## src/rtl/onehot_decoder_seq.sv

```systemverilog
// Sequential CODE_W-to-2**CODE_W one-hot decoder with valid/ready on both sides.
// Optional parity checking on CODE is enabled by defining ONEHOT_DECODER_PARITY_EN.
module onehot_decoder_seq #(
   parameter  int CODE_W     = 3,
   parameter  int HOLD_BEATS = 1,
   localparam int DATA_W     = 2 ** CODE_W
) (
   input  logic              CLK,
   input  logic              RST,
   input  logic              EN,
   input  logic [CODE_W-1:0] CODE,
   input  logic              CODE_VALID,
   output logic              CODE_READY,
`ifdef ONEHOT_DECODER_PARITY_EN
   input  logic              CODE_PAR,
   output logic              PAR_ERR,
   output logic [7:0]        ERR_CNT,
`endif
   output logic [DATA_W-1:0] DATA,
   output logic              DATA_VALID,
   input  logic              DATA_READY,
   output logic              BUSY,
   output logic              DONE
);

   typedef enum logic {IDLE, SHOW} state_t;

   localparam logic [7:0] HOLD_M1 = 8'(HOLD_BEATS - 1);

   state_t              state_q, state_d;
   logic [DATA_W-1:0]   data_q, data_d;
   logic [7:0]          cnt_q, cnt_d;
   logic [DATA_W-1:0]   dec;
   logic                beat, final_beat, accept, code_ok, decode;

   genvar gi;
   generate
      for (gi = 0; gi < DATA_W; gi++) begin : g_dec
         assign dec[gi] = (CODE == CODE_W'(gi));
      end
   endgenerate

`ifdef ONEHOT_DECODER_PARITY_EN
   logic       par_err_q;
   logic [7:0] err_cnt_q;

   assign code_ok = ~(^{CODE, CODE_PAR});
   assign PAR_ERR = par_err_q;
   assign ERR_CNT = err_cnt_q;

   always_ff @(posedge CLK) begin
      if (RST) begin
         par_err_q <= 1'b0;
         err_cnt_q <= 8'd0;
      end else begin
         par_err_q <= accept & ~code_ok;
         if (accept && !code_ok && err_cnt_q != 8'hFF)
            err_cnt_q <= err_cnt_q + 8'd1;
      end
   end
`else
   assign code_ok = 1'b1;
`endif

   assign accept     = CODE_VALID & CODE_READY;
   assign decode     = accept & code_ok;
   assign beat       = DATA_VALID & DATA_READY;
   assign final_beat = beat & (cnt_q == 8'd0);

   // State register
   always_ff @(posedge CLK) begin
      if (RST) begin
         state_q <= IDLE;
         data_q  <= '0;
         cnt_q   <= 8'd0;
      end else begin
         state_q <= state_d;
         data_q  <= data_d;
         cnt_q   <= cnt_d;
      end
   end

   // Next-state logic; a final beat may reload a new code with no bubble
   always_comb begin
      state_d = state_q;
      data_d  = data_q;
      cnt_d   = cnt_q;
      case (state_q)
         IDLE: begin
            if (decode) begin
               state_d = SHOW;
               data_d  = dec;
               cnt_d   = HOLD_M1;
            end
         end
         SHOW: begin
            if (beat) begin
               if (cnt_q != 8'd0) begin
                  cnt_d = cnt_q - 8'd1;
               end else if (decode) begin
                  data_d = dec;
                  cnt_d  = HOLD_M1;
               end else begin
                  state_d = IDLE;
                  data_d  = '0;
               end
            end
         end
         default: state_d = IDLE;
      endcase
   end

   // Outputs; RST masks the handshake and DONE so a dropped word never completes
   always_comb begin
      CODE_READY = 1'b0;
      case (state_q)
         IDLE:    CODE_READY = EN & ~RST;
         SHOW:    CODE_READY = EN & DATA_READY & (cnt_q == 8'd0) & ~RST;
         default: CODE_READY = 1'b0;
      endcase
      DATA_VALID = (state_q == SHOW);
      BUSY       = (state_q == SHOW);
      DATA       = (state_q == SHOW) ? data_q : '0;
      DONE       = final_beat & ~RST;
   end

endmodule
```

## config.mk

```make
export PLATFORM = asap7
export DESIGN_NAME = onehot_decoder_seq
export DESIGN_NICKNAME = d
export VERILOG_FILES = /design/src/rtl/onehot_decoder_seq.sv
export SDC_FILE = /design/constraint.sdc
export NUM_CORES = 1
export LEC_CHECK = 0
export BUFFER_PORTS_ARGS = -buffer_cell BUFx4_ASAP7_75t_R
export CORE_MARGIN = 3
export CORE_UTILIZATION = 36
export CORNER = WC
export CTS_CLUSTER_DIAMETER = 40
export CTS_CLUSTER_SIZE = 24
export DETAILED_ROUTE_END_ITERATION = 8
export PLACE_DENSITY = 0.6
export RECOVER_POWER = 50
export SETUP_SLACK_MARGIN = 20.0
export SYNTH_ARGS = -nofsm -noshare
export SYNTH_HDL_FRONTEND = slang
export SYNTH_SLANG_ARGS = --single-unit
```

## constraint.sdc

```tcl
# times in ps, capacitances in fF
create_clock -name CLK -period 620 [get_ports CLK]
set_input_delay 0 -clock CLK [delete_from_list [all_inputs] [get_ports CLK]]
set_output_delay 0 -clock CLK [all_outputs]
set_load 0.5 [all_outputs]
```

## asap7_excerpts/config.mk

```make
# From asap7/config.mk (excerpt)
# A value set with ?= is a default, which the design's own settings replace.
export DONT_USE_CELLS          = *x1p*_ASAP7* *xp*_ASAP7*
export DONT_USE_CELLS          += SDF* ICG*
export IO_PLACER_H             ?= M4
export IO_PLACER_V             ?= M5
export PLACE_DENSITY ?= 0.60
export MIN_ROUTING_LAYER       ?= M2
export MIN_CLK_ROUTING_LAYER   ?= M4
export MAX_ROUTING_LAYER       ?= M7
```

## asap7_excerpts/tech.lef

```lef
# From asap7/lef/asap7_tech_1x_201209.lef (excerpt)
LAYER M2
  TYPE ROUTING ;
  DIRECTION HORIZONTAL ;
  WIDTH 0.018 ;
  PITCH 0.045 0.036 ;
END M2
LAYER M3
  TYPE ROUTING ;
  DIRECTION VERTICAL ;
  PITCH 0.036 ;
  WIDTH 0.018 ;
END M3
LAYER M4
  TYPE ROUTING ;
  DIRECTION HORIZONTAL ;
  PITCH 0.048 ;
  WIDTH 0.024 ;
END M4
LAYER M5
  TYPE ROUTING ;
  DIRECTION VERTICAL ;
  PITCH 0.048 ;
  WIDTH 0.024 ;
END M5
LAYER M6
  TYPE ROUTING ;
  DIRECTION HORIZONTAL ;
  PITCH 0.064 ;
  WIDTH 0.032 ;
END M6
LAYER M7
  TYPE ROUTING ;
  DIRECTION VERTICAL ;
  PITCH 0.064 ;
  WIDTH 0.032 ;
  TYPE ROUTING ;
  DIRECTION VERTICAL ;
END M7
# From asap7/lef/asap7sc7p5t_28_R_1x_220121a.lef (excerpt)
SITE asap7sc7p5t
  CLASS CORE ;
  SIZE 0.054 BY 0.270 ;
END asap7sc7p5t
```

## asap7_excerpts/setRC.tcl

```tcl
# From asap7/setRC.tcl (excerpt)
# kohm/um and fF/um, for estimates until the routed wires are extracted.
set_layer_rc -layer M2 -resistance 4.62311E-02 -capacitance 1.84542E-01
set_layer_rc -layer M3 -resistance 3.63251E-02 -capacitance 1.53955E-01
set_layer_rc -layer M4 -resistance 2.03083E-02 -capacitance 1.89434E-01
set_layer_rc -layer M5 -resistance 1.93005E-02 -capacitance 1.71593E-01
set_layer_rc -layer M6 -resistance 1.18619E-02 -capacitance 1.76146E-01
set_layer_rc -layer M7 -resistance 1.25311E-02 -capacitance 1.47030E-01
set_wire_rc -signal -resistance 3.23151E-02 -capacitance 1.73323E-01
set_wire_rc -clock -resistance 5.13971E-02 -capacitance 1.44549E-01
```

## asap7_excerpts/cells.lib

```liberty
/* An excerpt, not the whole library; the values are those that the flow read. It holds, for a
   selection of cell families, the type with the most total area after synthesis of run 1. Some
   cells of the worst setup path after synthesis of run 1 are included. Delay tables are given for
   some arcs of that path. Of an arc's conditions, only those that set its delay on the path are
   kept. Units and nominal conditions, the same in each file, are given once. Other cells,
   attributes and tables are omitted. */
/* asap7/lib/NLDM/asap7sc7p5t_AO_RVT_SS_nldm_211120.lib.gz */
library (asap7sc7p5t_AO_RVT_SS_nldm_211120) {
  delay_model : table_lookup;
  capacitive_load_unit (1,ff);
  leakage_power_unit : "1pW";
  time_unit : "1ps";
  voltage_unit : "1V";
  nom_temperature : 100;
  nom_voltage : 0.63;
  operating_conditions (PVT_0P63V_100C) {
    process : 1;
    temperature : 100;
    voltage : 0.63;
  }
  lu_table_template (delay_template_7x7_x1) {
    variable_1 : input_net_transition;
    variable_2 : total_output_net_capacitance;
  }
  cell (AO32x1_ASAP7_75t_R) {
    area : 0.11664;
    pin (Y) {
      direction : output;
      function : "(A1 * A2 * A3) + (B1 * B2)";
      timing () {
        related_pin : "B1";
        timing_sense : positive_unate;
        timing_type : combinational;
        when : "(A1 * A2 * !A3 * B2)";
        cell_rise (delay_template_7x7_x1) {
          index_1 ("5, 10, 20, 40, 80, 160, 320");
          index_2 ("0.72, 1.44, 2.88, 5.76, 11.52, 23.04, 46.08");
          values ( \
            "32.9091, 39.0274, 49.4927, 68.5822, 105.593, 179.235, 326.334", \
            "34.4663, 40.7022, 51.1411, 70.1372, 107.161, 180.812, 327.904", \
            "37.7144, 43.8297, 54.2877, 73.396, 110.421, 184.07, 331.173", \
            "44.1145, 50.2219, 60.68, 79.8145, 116.867, 190.53, 337.643", \
            "54.5357, 60.8926, 71.5797, 90.8176, 127.884, 201.566, 348.688", \
            "69.0546, 75.7739, 86.7843, 106.297, 143.821, 217.404, 364.516", \
            "88.828, 96.3394, 107.97, 128.001, 165.307, 239.802, 386.571" \
          );
        }
      }
    }
    pin (A1) {
      direction : input;
      capacitance : 0.466978;
      rise_capacitance : 0.464106;
      fall_capacitance : 0.466978;
    }
    pin (A2) {
      direction : input;
      capacitance : 0.382854;
      rise_capacitance : 0.382854;
      fall_capacitance : 0.380172;
    }
    pin (A3) {
      direction : input;
      capacitance : 0.431154;
      rise_capacitance : 0.431154;
      fall_capacitance : 0.427334;
    }
    pin (B1) {
      direction : input;
      capacitance : 0.415392;
      rise_capacitance : 0.415392;
      fall_capacitance : 0.415157;
    }
    pin (B2) {
      direction : input;
      capacitance : 0.373094;
      rise_capacitance : 0.373094;
      fall_capacitance : 0.368904;
    }
  }
}
/* asap7/lib/NLDM/asap7sc7p5t_INVBUF_RVT_SS_nldm_220122.lib.gz */
library (asap7sc7p5t_INVBUF_RVT_SS_nldm_211120) {
  lu_table_template (delay_template_7x7_x1) {
    variable_1 : input_net_transition;
    variable_2 : total_output_net_capacitance;
  }
  cell (BUFx3_ASAP7_75t_R) {
    area : 0.08748;
    pin (Y) {
      direction : output;
      function : "A";
      timing () {
        related_pin : "A";
        timing_sense : positive_unate;
        timing_type : combinational;
        cell_rise (delay_template_7x7_x1) {
          index_1 ("5, 10, 20, 40, 80, 160, 320");
          index_2 ("1.44, 2.88, 5.76, 11.52, 23.04, 46.08, 92.16");
          values ( \
            "21.6123, 25.3873, 32.0785, 44.7256, 69.5331, 118.873, 217.384", \
            "23.3848, 27.1437, 33.8478, 46.5008, 71.3093, 120.657, 219.173", \
            "27.1431, 30.8771, 37.5719, 50.2205, 75.0318, 124.384, 222.905", \
            "33.8486, 37.6256, 44.2903, 56.9299, 81.7746, 131.14, 229.669", \
            "43.5504, 47.4832, 54.324, 67.0602, 91.8163, 141.166, 239.709", \
            "57.0291, 61.3566, 68.4197, 81.1013, 105.991, 155.123, 253.688", \
            "75.1665, 80.082, 87.7301, 100.672, 125.284, 174.562, 273.628" \
          );
        }
      }
    }
    pin (A) {
      direction : input;
      capacitance : 0.587707;
      rise_capacitance : 0.587656;
      fall_capacitance : 0.587707;
    }
  }
}
/* asap7/lib/NLDM/asap7sc7p5t_OA_RVT_SS_nldm_211120.lib.gz */
library (asap7sc7p5t_OA_RVT_SS_nldm_211120) {
  cell (OAI22x1_ASAP7_75t_R) {
    area : 0.1458;
    leakage_power () {
      value : 2409.13;
    }
    pin (Y) {
      direction : output;
      function : "(!A1 * !A2) + (!B1 * !B2)";
    }
    pin (A1) {
      direction : input;
      capacitance : 0.986373;
      rise_capacitance : 0.978498;
      fall_capacitance : 0.986373;
    }
    pin (A2) {
      direction : input;
      capacitance : 1.12479;
      rise_capacitance : 1.12479;
      fall_capacitance : 1.12278;
    }
    pin (B1) {
      direction : input;
      capacitance : 0.900174;
      rise_capacitance : 0.900174;
      fall_capacitance : 0.897666;
    }
    pin (B2) {
      direction : input;
      capacitance : 1.03847;
      rise_capacitance : 1.03847;
      fall_capacitance : 1.02743;
    }
  }
}
/* asap7/lib/NLDM/asap7sc7p5t_SEQ_RVT_SS_nldm_220123.lib */
library (asap7sc7p5t_SEQ_RVT_SS_nldm_220123) {
  cell (DFFHQNx1_ASAP7_75t_R) {
    area : 0.2916;
    leakage_power () {
      value : 3148.24;
    }
    pin (QN) {
      direction : output;
      function : "IQN";
    }
    pin (CLK) {
      direction : input;
      capacitance : 0.446638;
      rise_capacitance : 0.446567;
      fall_capacitance : 0.446638;
    }
    pin (D) {
      direction : input;
      capacitance : 0.524726;
      rise_capacitance : 0.524726;
      fall_capacitance : 0.518657;
    }
    ff (IQN,IQNN) {
      clocked_on : "CLK";
      next_state : "!D";
    }
  }
}
/* asap7/lib/NLDM/asap7sc7p5t_SIMPLE_RVT_SS_nldm_211120.lib.gz */
library (asap7sc7p5t_SIMPLE_RVT_SS_nldm_211120) {
  lu_table_template (delay_template_7x7_x1) {
    variable_1 : input_net_transition;
    variable_2 : total_output_net_capacitance;
  }
  cell (AND3x1_ASAP7_75t_R) {
    area : 0.08748;
    pin (Y) {
      direction : output;
      function : "(A * B * C)";
      timing () {
        related_pin : "A";
        timing_sense : positive_unate;
        timing_type : combinational;
        cell_rise (delay_template_7x7_x1) {
          index_1 ("5, 10, 20, 40, 80, 160, 320");
          index_2 ("0.72, 1.44, 2.88, 5.76, 11.52, 23.04, 46.08");
          values ( \
            "32.363, 38.2503, 48.4639, 67.4339, 104.471, 178.087, 325.214", \
            "33.5846, 39.4372, 49.68, 68.6199, 105.639, 179.299, 326.463", \
            "36.3848, 42.2546, 52.4902, 71.4648, 108.483, 182.143, 329.266", \
            "42.2451, 48.0964, 58.3239, 77.2968, 114.34, 188.013, 335.146", \
            "51.2541, 57.2655, 67.7861, 86.8712, 123.962, 197.656, 344.785", \
            "64.2065, 70.3738, 81.1003, 100.238, 137.65, 211.459, 358.514", \
            "83.2078, 89.9313, 100.73, 120.083, 157.588, 231.931, 379.383" \
          );
        }
      }
    }
    pin (A) {
      direction : input;
      capacitance : 0.548668;
      rise_capacitance : 0.547046;
      fall_capacitance : 0.548668;
    }
    pin (B) {
      direction : input;
      capacitance : 0.511133;
      rise_capacitance : 0.511133;
      fall_capacitance : 0.501984;
    }
    pin (C) {
      direction : input;
      capacitance : 0.510343;
      rise_capacitance : 0.510343;
      fall_capacitance : 0.499426;
    }
  }
  cell (NOR2x1_ASAP7_75t_R) {
    area : 0.08748;
    leakage_power () {
      value : 1352.53;
    }
    pin (Y) {
      direction : output;
      function : "(!A * !B)";
    }
    pin (A) {
      direction : input;
      capacitance : 0.940205;
      rise_capacitance : 0.913092;
      fall_capacitance : 0.940205;
    }
    pin (B) {
      direction : input;
      capacitance : 0.955654;
      rise_capacitance : 0.955654;
      fall_capacitance : 0.953931;
    }
  }
  cell (OR3x1_ASAP7_75t_R) {
    area : 0.08748;
    leakage_power () {
      value : 1201.74;
    }
    pin (Y) {
      direction : output;
      function : "(A) + (B) + (C)";
    }
    pin (A) {
      direction : input;
      capacitance : 0.549179;
      rise_capacitance : 0.549179;
      fall_capacitance : 0.548439;
    }
    pin (B) {
      direction : input;
      capacitance : 0.510903;
      rise_capacitance : 0.504309;
      fall_capacitance : 0.510903;
    }
    pin (C) {
      direction : input;
      capacitance : 0.511424;
      rise_capacitance : 0.50249;
      fall_capacitance : 0.511424;
    }
  }
}
```

# Cells and area after synthesis of run 1, for the excerpt's cell types
synth_cells_by_type:
  columns: ["lib_cell", "count", "total_area_um2"]
  rows:
  - ["DFFHQNx1", 17, 4.957]
  - ["OR3x1", 12, 1.050]
  - ["NOR2x1", 9, 0.787]
  - ["OAI22x1", 5, 0.729]
  - ["AND3x1", 8, 0.700]
  - ["AO32x1", 5, 0.583]
  - ["BUFx3", 4, 0.350]
  - ["other types (20)", 55, 5.351]
  - ["total", 115, 14.507]

# Slew, load and delay along the worst setup path after synthesis of run 1
# No wires, ideal clock.
synth_launch:
  kind: "register to register"
  launch_clock_arrival_ps: 0.0
synth_path_arcs:
  columns: ["lib_cell", "arc", "edges", "input_transition_ps", "fanout", "output_load_fF", "cell_delay_ps", "out_arrival_ps"]
  rows:
  - ["DFFHQNx1", "CLK to QN", "rise to rise", 0.0, 7, 4.05, 95.8, 95.8]
  - ["AND3x1", "A to Y", "rise to rise", 74.4, 6, 3.84, 72.8, 168.7]
  - ["AO31x2", "A2 to Y", "rise to rise", 63.6, 6, 4.90, 56.5, 225.1]
  - ["AND3x1", "B to Y", "rise to rise", 43.3, 2, 0.83, 43.6, 268.7]
  - ["AO32x1", "B1 to Y", "rise to rise", 22.3, 1, 0.59, 37.3, 306.1]
  - ["BUFx3", "A to Y", "rise to rise", 19.8, 1, 0.52, 24.7, 330.8]
synth_path_end:
  arrival_time_ps: 330.8
  required_ps: 592.7
  setup_slack_ps: 261.9

==> impl_results.md, run 1 <==
* Initial DRC Count at 49
* Adder-cell share of the synthesized area at 0%
* Initial Util at 38.66%
* Remaining antenna violation count after routing at 0
* Register area share after synthesis at 34.17%
* Max clock buf depth at 2
* IO Pins at 20
* Number of fill cells at a little over 200
* Hold_ws at 8.230 ps
* Placed cells at 167
* Post-Layout Cell Count at 182
* Design area at 17.79 um^2
* Max transition margin at 32.97%
* Global placer's final weighted congestion at 0.4697
* Max Clk Rate at ~2100 MHz
* Die height at between 10 and 15 um
* CP max stage cell: DFFHQNx1
* GRT Total Usage at 2.514%
* Worst Hold Class: input port to flip-flop
* Final Critical Period at 476.4 ps
* Share of post-route cells with drive strength above 1 at 32.61%
* Xor and xnor area share after synthesis at 1.106%
* Buf/Inv on CP at 1
* Largest family of logic cells by synthesized area: simple AND/OR/NAND/NOR gates
* Crit path max fanout at 15
* Slowest stage delay, CP at 175 ps
* Pleak at 240.8 nW
* Vias per inst at approximately 5.9
* #FFs+latches synth at 17
* Startpoint Class: flip-flop
* Post-CTS resize count at 0
* YS warnings at 1
* Max Slew Vio Count at 0
* Worst setup margin at 143.6 ps
* RSZ-0062 raised after global routing: no
* Req. time, crit path at 666 ps
* Vias in the first global route at 1009
* Synth Instances at 115
* First-pass GRT wire length at 481 um
* Status: completed
* Half-perimeter wire length after placement at 241.7 um
* Commonest non-fill, non-tap cell in the layout: BUFx4
* Core ar. at approximately 38 um^2
* Power Density at ~2600 mW/mm^2
* Die W at 12.35 um
* Final WL at 309 um
* M4 wire len at approximately 16 um
* Rows at 22
* Clock Tree Root: BUFx2
* Drt drc at 0
* H-Tree Depth at 1
* Final Hold Vio Count at 0
* First-pass detailed-route iteration total at 2
* Setup TNS at 0 ps
* Endpoints failing setup at 0
* Wirelength per Cell at 1.698 um
* Critical-path cell list: INVx1, AO32x1, OA211x2, AOI211x1
* Crit path DAT at ~520 ps
* Final nets at between 100 and 150
* Clock transition at path regs at between 40 and 50 ps
* VDD IR max at 0.8410 mV
* CTS buffer count at 3
* Mapped Nets at approximately 120
* Ys async rst share at 0%
* Inserted Diodes at 0
* Pre-CTS setup slack at 189.9 ps
* Skew final at 7.050 ps
* Routed M3 length at between 100 and 150 um
* Top delay family on crit path: compound AO/OA/AOI/OAI gates
* Worst-Margin Slew at 214.5 ps
* DP Area at 16.72 um^2
* Crit. End Element: flip-flop
* Kind of critical path: flip-flop to flip-flop
* Area grow syn2layout at 22.61%
* Core Util, Final at 47.40%
* I/O Buffers at 19
* Die Footprint at 152.5 um^2
* Syn_area_per_cell at 0.1261 um^2
* Post-Synthesis Cell Area at 14.51 um^2
* TritonCTS clock tree: done
* Ys flop type: DFFHQNx1
* Simple-gate area share of the yosys netlist at 33.37%
* Pin count of the biggest net entering global routing at 16
* M2 Routed Length at between 100 and 150 um
* Total number of vias at 1081
* Tot Pwr at 0.04604 mW
* MaxCap Viol Count at 0
* TritonCTS sink count at 17
* Compound-Gate Fraction of Synth Area at roughly a fifth
* Cell variety after synth at 27
* Total grt overflow at 0
* Most frequent cells in the layout: BUFx4 (19), DFFHQNx1 (17), BUFx2 (15)
* Later-pin clock latency in the skew report at roughly 67 ps
* Period utilization at around 77%
## synth_stat cells, types with 2 or more instances
cell | instances | area [um^2]
DFFHQNx1 | 17 | 4.957
INVx1 | 13 | 0.5686
OR3x1 | 12 | 1.050
NOR2x1 | 9 | 0.7873
AND3x1 | 8 | 0.6998
AOI21x1 | 6 | 0.6998
AO32x1 | 5 | 0.5832
BUFx2 | 5 | 0.3645
OAI22x1 | 5 | 0.7290
BUFx3 | 4 | 0.3499
NAND2x1 | 4 | 0.3499
AND2x2 | 3 | 0.2624
AND4x1 | 3 | 0.3062
AND5x1 | 3 | 0.3499
AO21x1 | 3 | 0.2624
BUFx6f | 2 | 0.2916
NAND3x1 | 2 | 0.3208
OR2x2 | 2 | 0.1750
## path summary, 6_finish.rpt
| kind | end | slack (ps) | start | cells after the start |
|---|---|---|---|---|
| min | BUSY$_SDFF_PP0_ | 8 | DATA_READY | 3 |
| max | cnt_q[5]$_SDFFE_PP0P_ | 144 | BUSY$_SDFF_PP0_ | 4 |
| max reg2reg | cnt_q[5]$_SDFFE_PP0P_ | 144 | BUSY$_SDFF_PP0_ | 4 |
| min reg2reg | data_q[2]$_SDFFE_PP0P_ | 79 | data_q[2]$_SDFFE_PP0P_ | 1 |
## cell type report
class | count | area, um^2 | share of cell area, %
well taps | 44 | 1.283 | 7.213
repair buffers | 30 | 2.741 | 15.41
clock buffers | 4 | 0.2916 | 1.639
multi-input cells | 73 | 7.902 | 44.43
inverters | 14 | 0.6124 | 3.443
flip-flops and latches | 17 | 4.957 | 27.87
## what timing repair did
action | 4_1_cts | 5_1_grt
hold endpoints to repair | 16 | 1
endpoints found under the setup margin | 0 | 0
hold buffers | 10 | 1
setup buffers | 0 | 0
## worst reg2reg max path, stage by stage, from the launching register on
cell      delay (ps)
DFFHQNx1         175
INVx1             90
AO32x1            97
OA211x2           72
AOI211x1          22
## layer usage
metal	global-route usage, %	part of all wire, %	vias up
M2	5.708	43	575
M7	0	0	-
M6	0	0	0
M3	4.133	43	43
M1	-	-	448
M4	1.025	5.2	15
M5	1.524	8.1	0
## report_power, final
group          internal, mW  switching [mW]
Clock               0.00511         0.00805
Sequential           0.0257        0.000568
Combinational       0.00311         0.00330
Total                0.0339          0.0119
## logic make-up after synthesis
group,Yosys count
XOR/XNOR,1
buffers and inverters,25
AO/OA/AOI/OAI,23
flip-flops,17
AND/OR/NAND/NOR,49
## sequential cells by signal, indices dropped and copies added (netlist names)
signal  cells
BUSY        1
cnt_q       8
data_q      8
No activity file was read; power rests on OpenSTA's default activity.
==> inputs of run 2 (changes only) <==
ABC_AREA = 1   (was default)
PLACE_DENSITY = 0.61   (was 0.6)
clock period = 406 ps   (was 620 ps; I/O delays follow)
==> run 2 against run 1 <==
- total power is 78% higher
- cell count rose by 30%
- sequential power rose by 52%
- largest power group unchanged
==> impl_results.md, run 2 <==
* Placed cells at 213 (+28%)
* I/O Buffers at 19 (unchanged)
* GRT Total Usage at 2.481% (-0.034 points)
* Drt drc at 0 (unchanged)
* Max transition margin at 72.73% (+40 points)
* Mapped Nets at 154 (+25%)
* Rows at 24 (+9.1%)
* Period utilization at between 90% and 100%
* Worst Hold Class: input port to flip-flop
* Ys async rst share at 0% (unchanged)
* Worst-Margin Slew at 87.25 ps (-127.3 ps)
* Vias per inst at 5.367 (-9.6%)
* Cell with the most instances after synthesis: INVx1
* TritonCTS sink count at 17 (unchanged)
* Slowest stage delay, CP at 114 ps (-61 ps)
* Clock transition at path regs at 55 ps (+10 ps)
* Max clock buf depth at 2 (unchanged)
* Die height at 12.95 um (+4.9%)
* VDD IR max at 1.169 mV (+39%)
* RSZ-0062 raised after global routing: yes
* Req. time, crit path at 406 ps (-260 ps)
* Most frequent cells in the layout: BUFx2 (29), INVx1 (26), BUFx4 (19)
* Initial Util at 38.87% (+0.21 points)
* Register area share after synthesis at 28.48% (-5.7 points)
* CTS buffer count at 3 (unchanged)
* Hold_ws at 1.865 ps (-6.365 ps)
* YS warnings at 1 (unchanged)
* Synth Instances at 146 (+27%)
* Endpoints failing setup at 0 (unchanged)
* Area grow syn2layout at 29.31%
* Total number of vias at 1272 (+18%)
* Pleak at 317.2 nW (+32%)
* Remaining antenna violation count after routing at 0 (unchanged)
* Critical-path cell list: BUFx2, INVx1, AOI21x1, BUFx6f, BUFx4
* Multi-input logic area at 10.38 um^2 (+31%)
* Power Density at 3645 mW/mm^2 (+41%)
* Share of the synthesized area in the top cell type at 28.48% (-5.7 points)
* Commonest non-fill, non-tap cell in the layout: BUFx2
* Wirelength per Cell at 1.439 um (-15%)
* Status: completed
* Crit path max fanout at 7 (-8)
* Buf/Inv on CP at 4 (+3)
* Die W at 12.95 um (+4.9%)
* Post-Synthesis Cell Area at 17.41 um^2 (+20%)
* Top delay family on crit path: buffers and inverters
* Post-synth top cells: INVx1 (25), DFFHQNx1 (17), NOR2x1 (15)
* Half-perimeter wire length after placement at 274.9 um (+14%)
* Ys flop type: DFFHQNx1
* TritonCTS clock tree: done
* Final WL at 341 um (+10%)
* Cell variety after synth at 25 (-7.4%)
* Pin count of the biggest net entering global routing at 14 (-2)
* Final nets at 198 (+35%)
* Skew final at 9.584 ps (+2.534 ps)
* Syn_area_per_cell at 0.1192 um^2 (-5.5%)
* Crit path DAT at 383 ps (-139 ps)
* Max Clk Rate at 2611 MHz
* Design area at 22.51 um^2 (+27%)
* Crit. End Element: output pin
* DP Area at 20.60 um^2 (+23%)
* Initial DRC Count at 23 (-53%)
* Number of fill cells at 254 (+23%)
* Yosys top cell by area: DFFHQNx1
* First-pass GRT wire length at 538 um (+12%)
* CP max stage cell: DFFHQNx1
* Inserted Diodes at 0 (unchanged)
* Share of post-route cells with drive strength above 1 at 40.74% (+8.1 points)
* Global placer's final weighted congestion at 0.4934 (+5.0%)
* Max Slew Vio Count at 0 (unchanged)
* Total grt overflow at 0 (unchanged)
* Final Hold Vio Count at 0 (unchanged)
* IO Pins at 20 (unchanged)
* Vias in the first global route at 1188 (+18%)
* Area contributors post-synth: DFFHQNx1 (28%), AOI21x1 (9.4%), NOR2x1 (7.5%), AND3x1 (6.5%), NAND3x1 (6.4%)
* Later-pin clock latency in the skew report at 69 ps (+2 ps)
* First-pass detailed-route iteration total at 2 (unchanged)
* Post-Layout Cell Count at 237 (+30%)
* #FFs+latches synth at 17 (unchanged)
* Register area at 4.957 um^2 (unchanged)
* Startpoint Class: flip-flop
* MaxCap Viol Count at 0 (unchanged)
* Core ar. at 44.79 um^2 (+19%)
* H-Tree Depth at 1 (unchanged)
* Final Critical Period at 383.0 ps
* Clock Tree Root: BUFx2
* Die Footprint at 167.8 um^2 (+10%)
* Kind of critical path: flip-flop to output pin
-- run 2: changes by cell type after synthesis, sizes merged, moves of 3 or more --
cell,previous run,this run
AOI21,6,14
OAI22,5,0
OR3,12,1
NOR2,9,19
AO32,5,1
NAND3,2,8
INV,14,26
AND3,8,13
AND2,4,7
OA21,1,6
AND5,4,0
NAND2,4,12
-- run 2: power by group --
part	switching, mW	internal, mW	leakage, nW
clock	0.0130	0.0140	7.07
combinational	0.00811	0.00681	267
sequential	0.000429	0.0394	43.0
-- run 2: area by class of cell --
cell class / count / share of cell area (%)
Tap cell: 48 / 6.218
Inverter: 26 / 5.052
Timing Repair Buffer: 48 / 18.72
Sequential cell: 17 / 22.02
Clock buffer: 4 / 1.878
Multi-Input combinational cell: 94 / 46.11
-- run 2: worst register-to-register path: stages, from the launching register on --
cell and delay, ps:
DFFHQNx1 100, NAND2x2 30, NOR2x1 36, BUFx2 41, BUFx2 32, AND3x2 32
AND2x2 35, OR3x1 45, NOR2x1 17
-- run 2: kinds of logic (layout without fill, tap and decap cells) --
kind of cell              Yosys count  count (layout)  synth area share [%]
xor gates and xnor gates            2               2                 1.843
DFF                                17              17                 28.48
and+or+nand+nor                    61              61                 36.52
buffers and inverters              35              78                 11.22
AOI/OAI and AO/OA                  31              31                 21.94
-- run 2: through the flow --
stage	power [mW]	util (%)	setup WS (ps)	TNS (ps)
floorplan	0.05144	-	-0.6407	-0.6407
global placement	0.05445	46.00	4.310	0
detailed placement	0.05449	46.00	-1.377	-1.377
CTS	0.08106	48.31	6.260	0
global route	0.08428	50.26	12.59	0
finish	0.08206	50.26	23.04	0
-- run 2: path summary, 6_finish.rpt --
check	start	to	slack (ps)	cells after the start
min reg2reg	data_q[2]$_SDFFE_PP0P_	data_q[2]$_SDFFE_PP0P_	104	3
min	CODE_VALID	data_q[7]$_SDFFE_PP0P_	2	3
max	BUSY$_SDFF_PP0_	CODE_READY	23	5
max reg2reg	cnt_q[0]$_SDFFE_PP0P_	cnt_q[7]$_SDFFE_PP0P_	23	8
-- run 2: layer usage --
layer	wire [um]	up-vias	global-route usage [%]	part of all wire [%]
M7	0	-	0	0
M6	0	0	0	0
M5	11	0	0.6533	3.2
M4	44	14	1.975	13
M3	168	47	4.976	49
M2	116	661	4.497	34
M1	-	550	-	-
-- run 2: timing repair --
action	in CTS	in global routing
endpoints found under the hold margin	9	1
hold buffers	3	1
resized for setup	1	4
setup endpoints to repair	9	8
pin swaps	0	4
setup buffers	4	12
==> inputs of run 3 (changes only) <==
ABC_AREA = default   (was 1)
CTS_BUF_LIST = BUFx2_ASAP7_75t_R   (was default)
PLACE_DENSITY = 0.62   (was 0.61)
==> run 3 against run 2 <==
- fmax rose by 2.3%
- clock skew fell by 2.7 ps
- total power fell by 15%
- clock-buffer cell count fell by 1
- global-route usage barely moved
- die area fell by 9.1%
- routed wire length fell by 8.5%
- via count fell by 11%
- cell count fell by 18%
- combinational power fell by 26%
- critical endpoint is now cnt_q[6]$_SDFFE_PP0P_
==> impl_results.md, run 3 (synthesis results as in run 1) <==
* Clock Power Share at 27.6% (-5.3 points)
* Clock Tree Root: BUFx2
* Pleak at 262.2 nW (-17%)
* Total number of vias at 1129 (-11%)
* Pin count of the biggest net entering global routing at 13 (-1)
* Switching power at 0.01904 mW (-12%)
* Slowest stage delay, CP at 106 ps (-8 ps)
* Endpoints failing setup at 0 (unchanged)
* FF-to-FF setup slack at 32 ps (+8 ps)
* Half-perimeter wire length after placement at 242.4 um (-12%)
* Buf/Inv on CP at 1 (-3)
* GRT Total Usage at 2.500% (+0.019 points)
* Post-CTS resize count at 0 (-1)
* Die height at 12.35 um (-4.7%)
* Req. time, crit path at 453 ps (+47 ps)
* First-pass detailed-route iteration total at 3 (+1)
* Clock transition at path regs at 51 ps (-4 ps)
* Setup TNS at 0 ps (unchanged)
* Power Density at 3736 mW/mm^2 (+2.5%)
* Vias in the first global route at 1057 (-11%)
* Reg2Reg Depth at 5 (-3)
* Max clock buf depth at 2 (unchanged)
* Wirelength per Cell at 1.600 um (+11%)
* Reg2reg end: cnt_q[6]$_SDFFE_PP0P_
* Number of fill cells at 208 (-18%)
* MaxCap Viol Count at 0 (unchanged)
* Die Footprint at 152.5 um^2 (-9.1%)
* Comb pwr share at 16.0% (-2.5 points)
* Kind of critical path: flip-flop to flip-flop
* Global placer's final weighted congestion at 0.4870 (-1.3%)
* Rows at 22 (-8.3%)
* Worst Hold Class: input port to flip-flop
* Vias per inst at 5.790 (+7.9%)
* Later-pin clock latency in the skew report at 68 ps (about the same)
* Worst Hold End: data_q[1]$_SDFFE_PP0P_
* VDD IR max at 1.003 mV (-14%)
* Share of post-route cells with drive strength above 1 at 39.07% (-1.7 points)
* H-Tree Depth at 1 (unchanged)
* WP depth at 5 (unchanged)
* Initial Util at 38.66% (-0.21 points)
* Final nets at 160 (-19%)
* Critical-path cell list: BUFx3, AND5x1, AND2x2, AND5x1, OA21x2
* Hold Crit Start: CODE[2]
* Switching share of power at 27.16% (+0.94 points)
* Commonest non-fill, non-tap cell in the layout: BUFx2
* Crit. End Element: flip-flop
* Max Clk Rate at 2671 MHz (+2.3%)
* Reg2Reg Launch Point: cnt_q[3]$_SDFFE_PP0P_
* Final Critical Period at 374.4 ps (-8.572 ps)
* Post-Layout Cell Count at 195 (-18%)
* Sequential share of power at 56.5% (+7.9 points)
* Pint at 0.05080 mW (-16%)
* I/O Buffers at 19 (unchanged)
* Most frequent cells in the layout: BUFx2 (26), BUFx4 (19), DFFHQNx1 (17)
* Remaining antenna violation count after routing at 0 (unchanged)
* CTS buffer count at 3 (unchanged)
* RSZ-0062 raised after global routing: no
* IO Pins at 20 (unchanged)
* Area grow syn2layout at 29.35% (about the same)
* Status: completed
* Worst-Margin Slew at 110.2 ps (+22.90 ps)
* Drt drc at 0 (unchanged)
* Final WL at 312 um (-8.5%)
* Final Hold Vio Count at 0 (unchanged)
* Crit path DAT at 421 ps (+38 ps)
* Inserted Diodes at 0 (unchanged)
* Skew final at 6.907 ps (-2.676 ps)
* Max transition margin at 65.58% (-7.2 points)
* Crit path max fanout at 4 (-3)
* Period utilization at 92.21% (-2.1 points)
* CP max stage cell: DFFHQNx1
* Placed cells at 170 (-20%)
* Hold depth at 4 (+1)
* TritonCTS sink count at 17 (unchanged)
* First-pass GRT wire length at 485 um (-9.9%)
* Total grt overflow at 0 (unchanged)
* Initial DRC Count at 6 (-74%)
* Die W at 12.35 um (-4.7%)
* Top delay family on crit path: simple AND/OR/NAND/NOR gates
* Startpoint Class: flip-flop
* Max Slew Vio Count at 0 (unchanged)
* TritonCTS clock tree: done
* CP dominant cell by count: AND5x1
* Core ar. at 37.53 um^2 (-16%)
run 3: cell types whose count changed in the layout (fill, tap and decap cells not counted), sizes merged, moves of 8 or more:
cell | previous run | this run
OR3 | 1 | 12
AOI21 | 14 | 6
INV | 26 | 15
NAND2 | 12 | 4
NOR2 | 19 | 9
run 3: through the flow:
step           hold slack, ps  power, mW  util (%)  area [um^2]  setup slack [ps]
3_5_place_dp            47.75    0.05110     45.14        16.94             54.37
2_1_floorplan           10.43    0.04850         -        14.51             47.92
3_3_place_gp            47.31    0.05112     45.14        16.94             57.71
4_1_cts                 4.577    0.07047     48.60        18.24             22.38
6_report                6.194    0.07010     50.00        18.76             31.61
5_1_grt                 6.392    0.07208     50.00        18.76             23.08
run 3: worst max-delay path by stage:
stage	start	end	slack (ps)
2_1_floorplan	cnt_q[0]$_SDFFE_PP0P_	data_q[4]$_SDFFE_PP0P_	48
3_3_place_gp	cnt_q[0]$_SDFFE_PP0P_	data_q[5]$_SDFFE_PP0P_	58
3_5_place_dp	cnt_q[0]$_SDFFE_PP0P_	data_q[4]$_SDFFE_PP0P_	54
4_1_cts	cnt_q[5]$_SDFFE_PP0P_	CODE_READY	22
5_1_grt	cnt_q[3]$_SDFFE_PP0P_	cnt_q[6]$_SDFFE_PP0P_	23
6_report	cnt_q[3]$_SDFFE_PP0P_	cnt_q[6]$_SDFFE_PP0P_	32
run 3: what timing repair did:
action,in CTS,in global routing
pin swaps,1,0
hold endpoints to repair,16,0
endpoints found under the setup margin,2,2
hold buffers,12,0
setup buffers,2,7
cloned,0,0
run 3: final cells by class:
cell class,count,area [um^2],share of cell area (%)
Multi-Input combinational cell,73,7.902,42.11
Sequential cell,17,4.957,26.42
Clock inverter,1,0.05832,0.3108
Clock buffer,3,0.2187,1.165
Tap cell,44,1.283,6.838
Inverter,14,0.6415,3.419
Timing Repair Buffer,43,3.703,19.74
run 3: routing by layer:
| layer | track usage, % | vias up | wire [um] |
|---|---|---|---|
| M3 | 4.653 | 44 | 144 |
| M6 | 0 | 0 | 0 |
| M2 | 5.070 | 601 | 128 |
| M1 | - | 474 | - |
| M5 | 0.9893 | 0 | 13 |
| M7 | 0 | - | 0 |
| M4 | 1.525 | 10 | 25 |
run 3: power groups by stage:
stage	Clock [mW]	Sequential, mW	Combinational (mW)
4_1_cts	0.0196	0.0396	0.0112
3_5_place_dp	0	0.0413	0.00980
3_3_place_gp	0	0.0413	0.00982
6_report	0.0193	0.0396	0.0112
5_1_grt	0.0207	0.0396	0.0117
2_1_floorplan	0	0.0411	0.00736
run 3: tightest hold or removal path, stage by stage:
cell and delay, ps:
BUFx2 19, BUFx4 33, OR3x1 33, OAI22x1 16
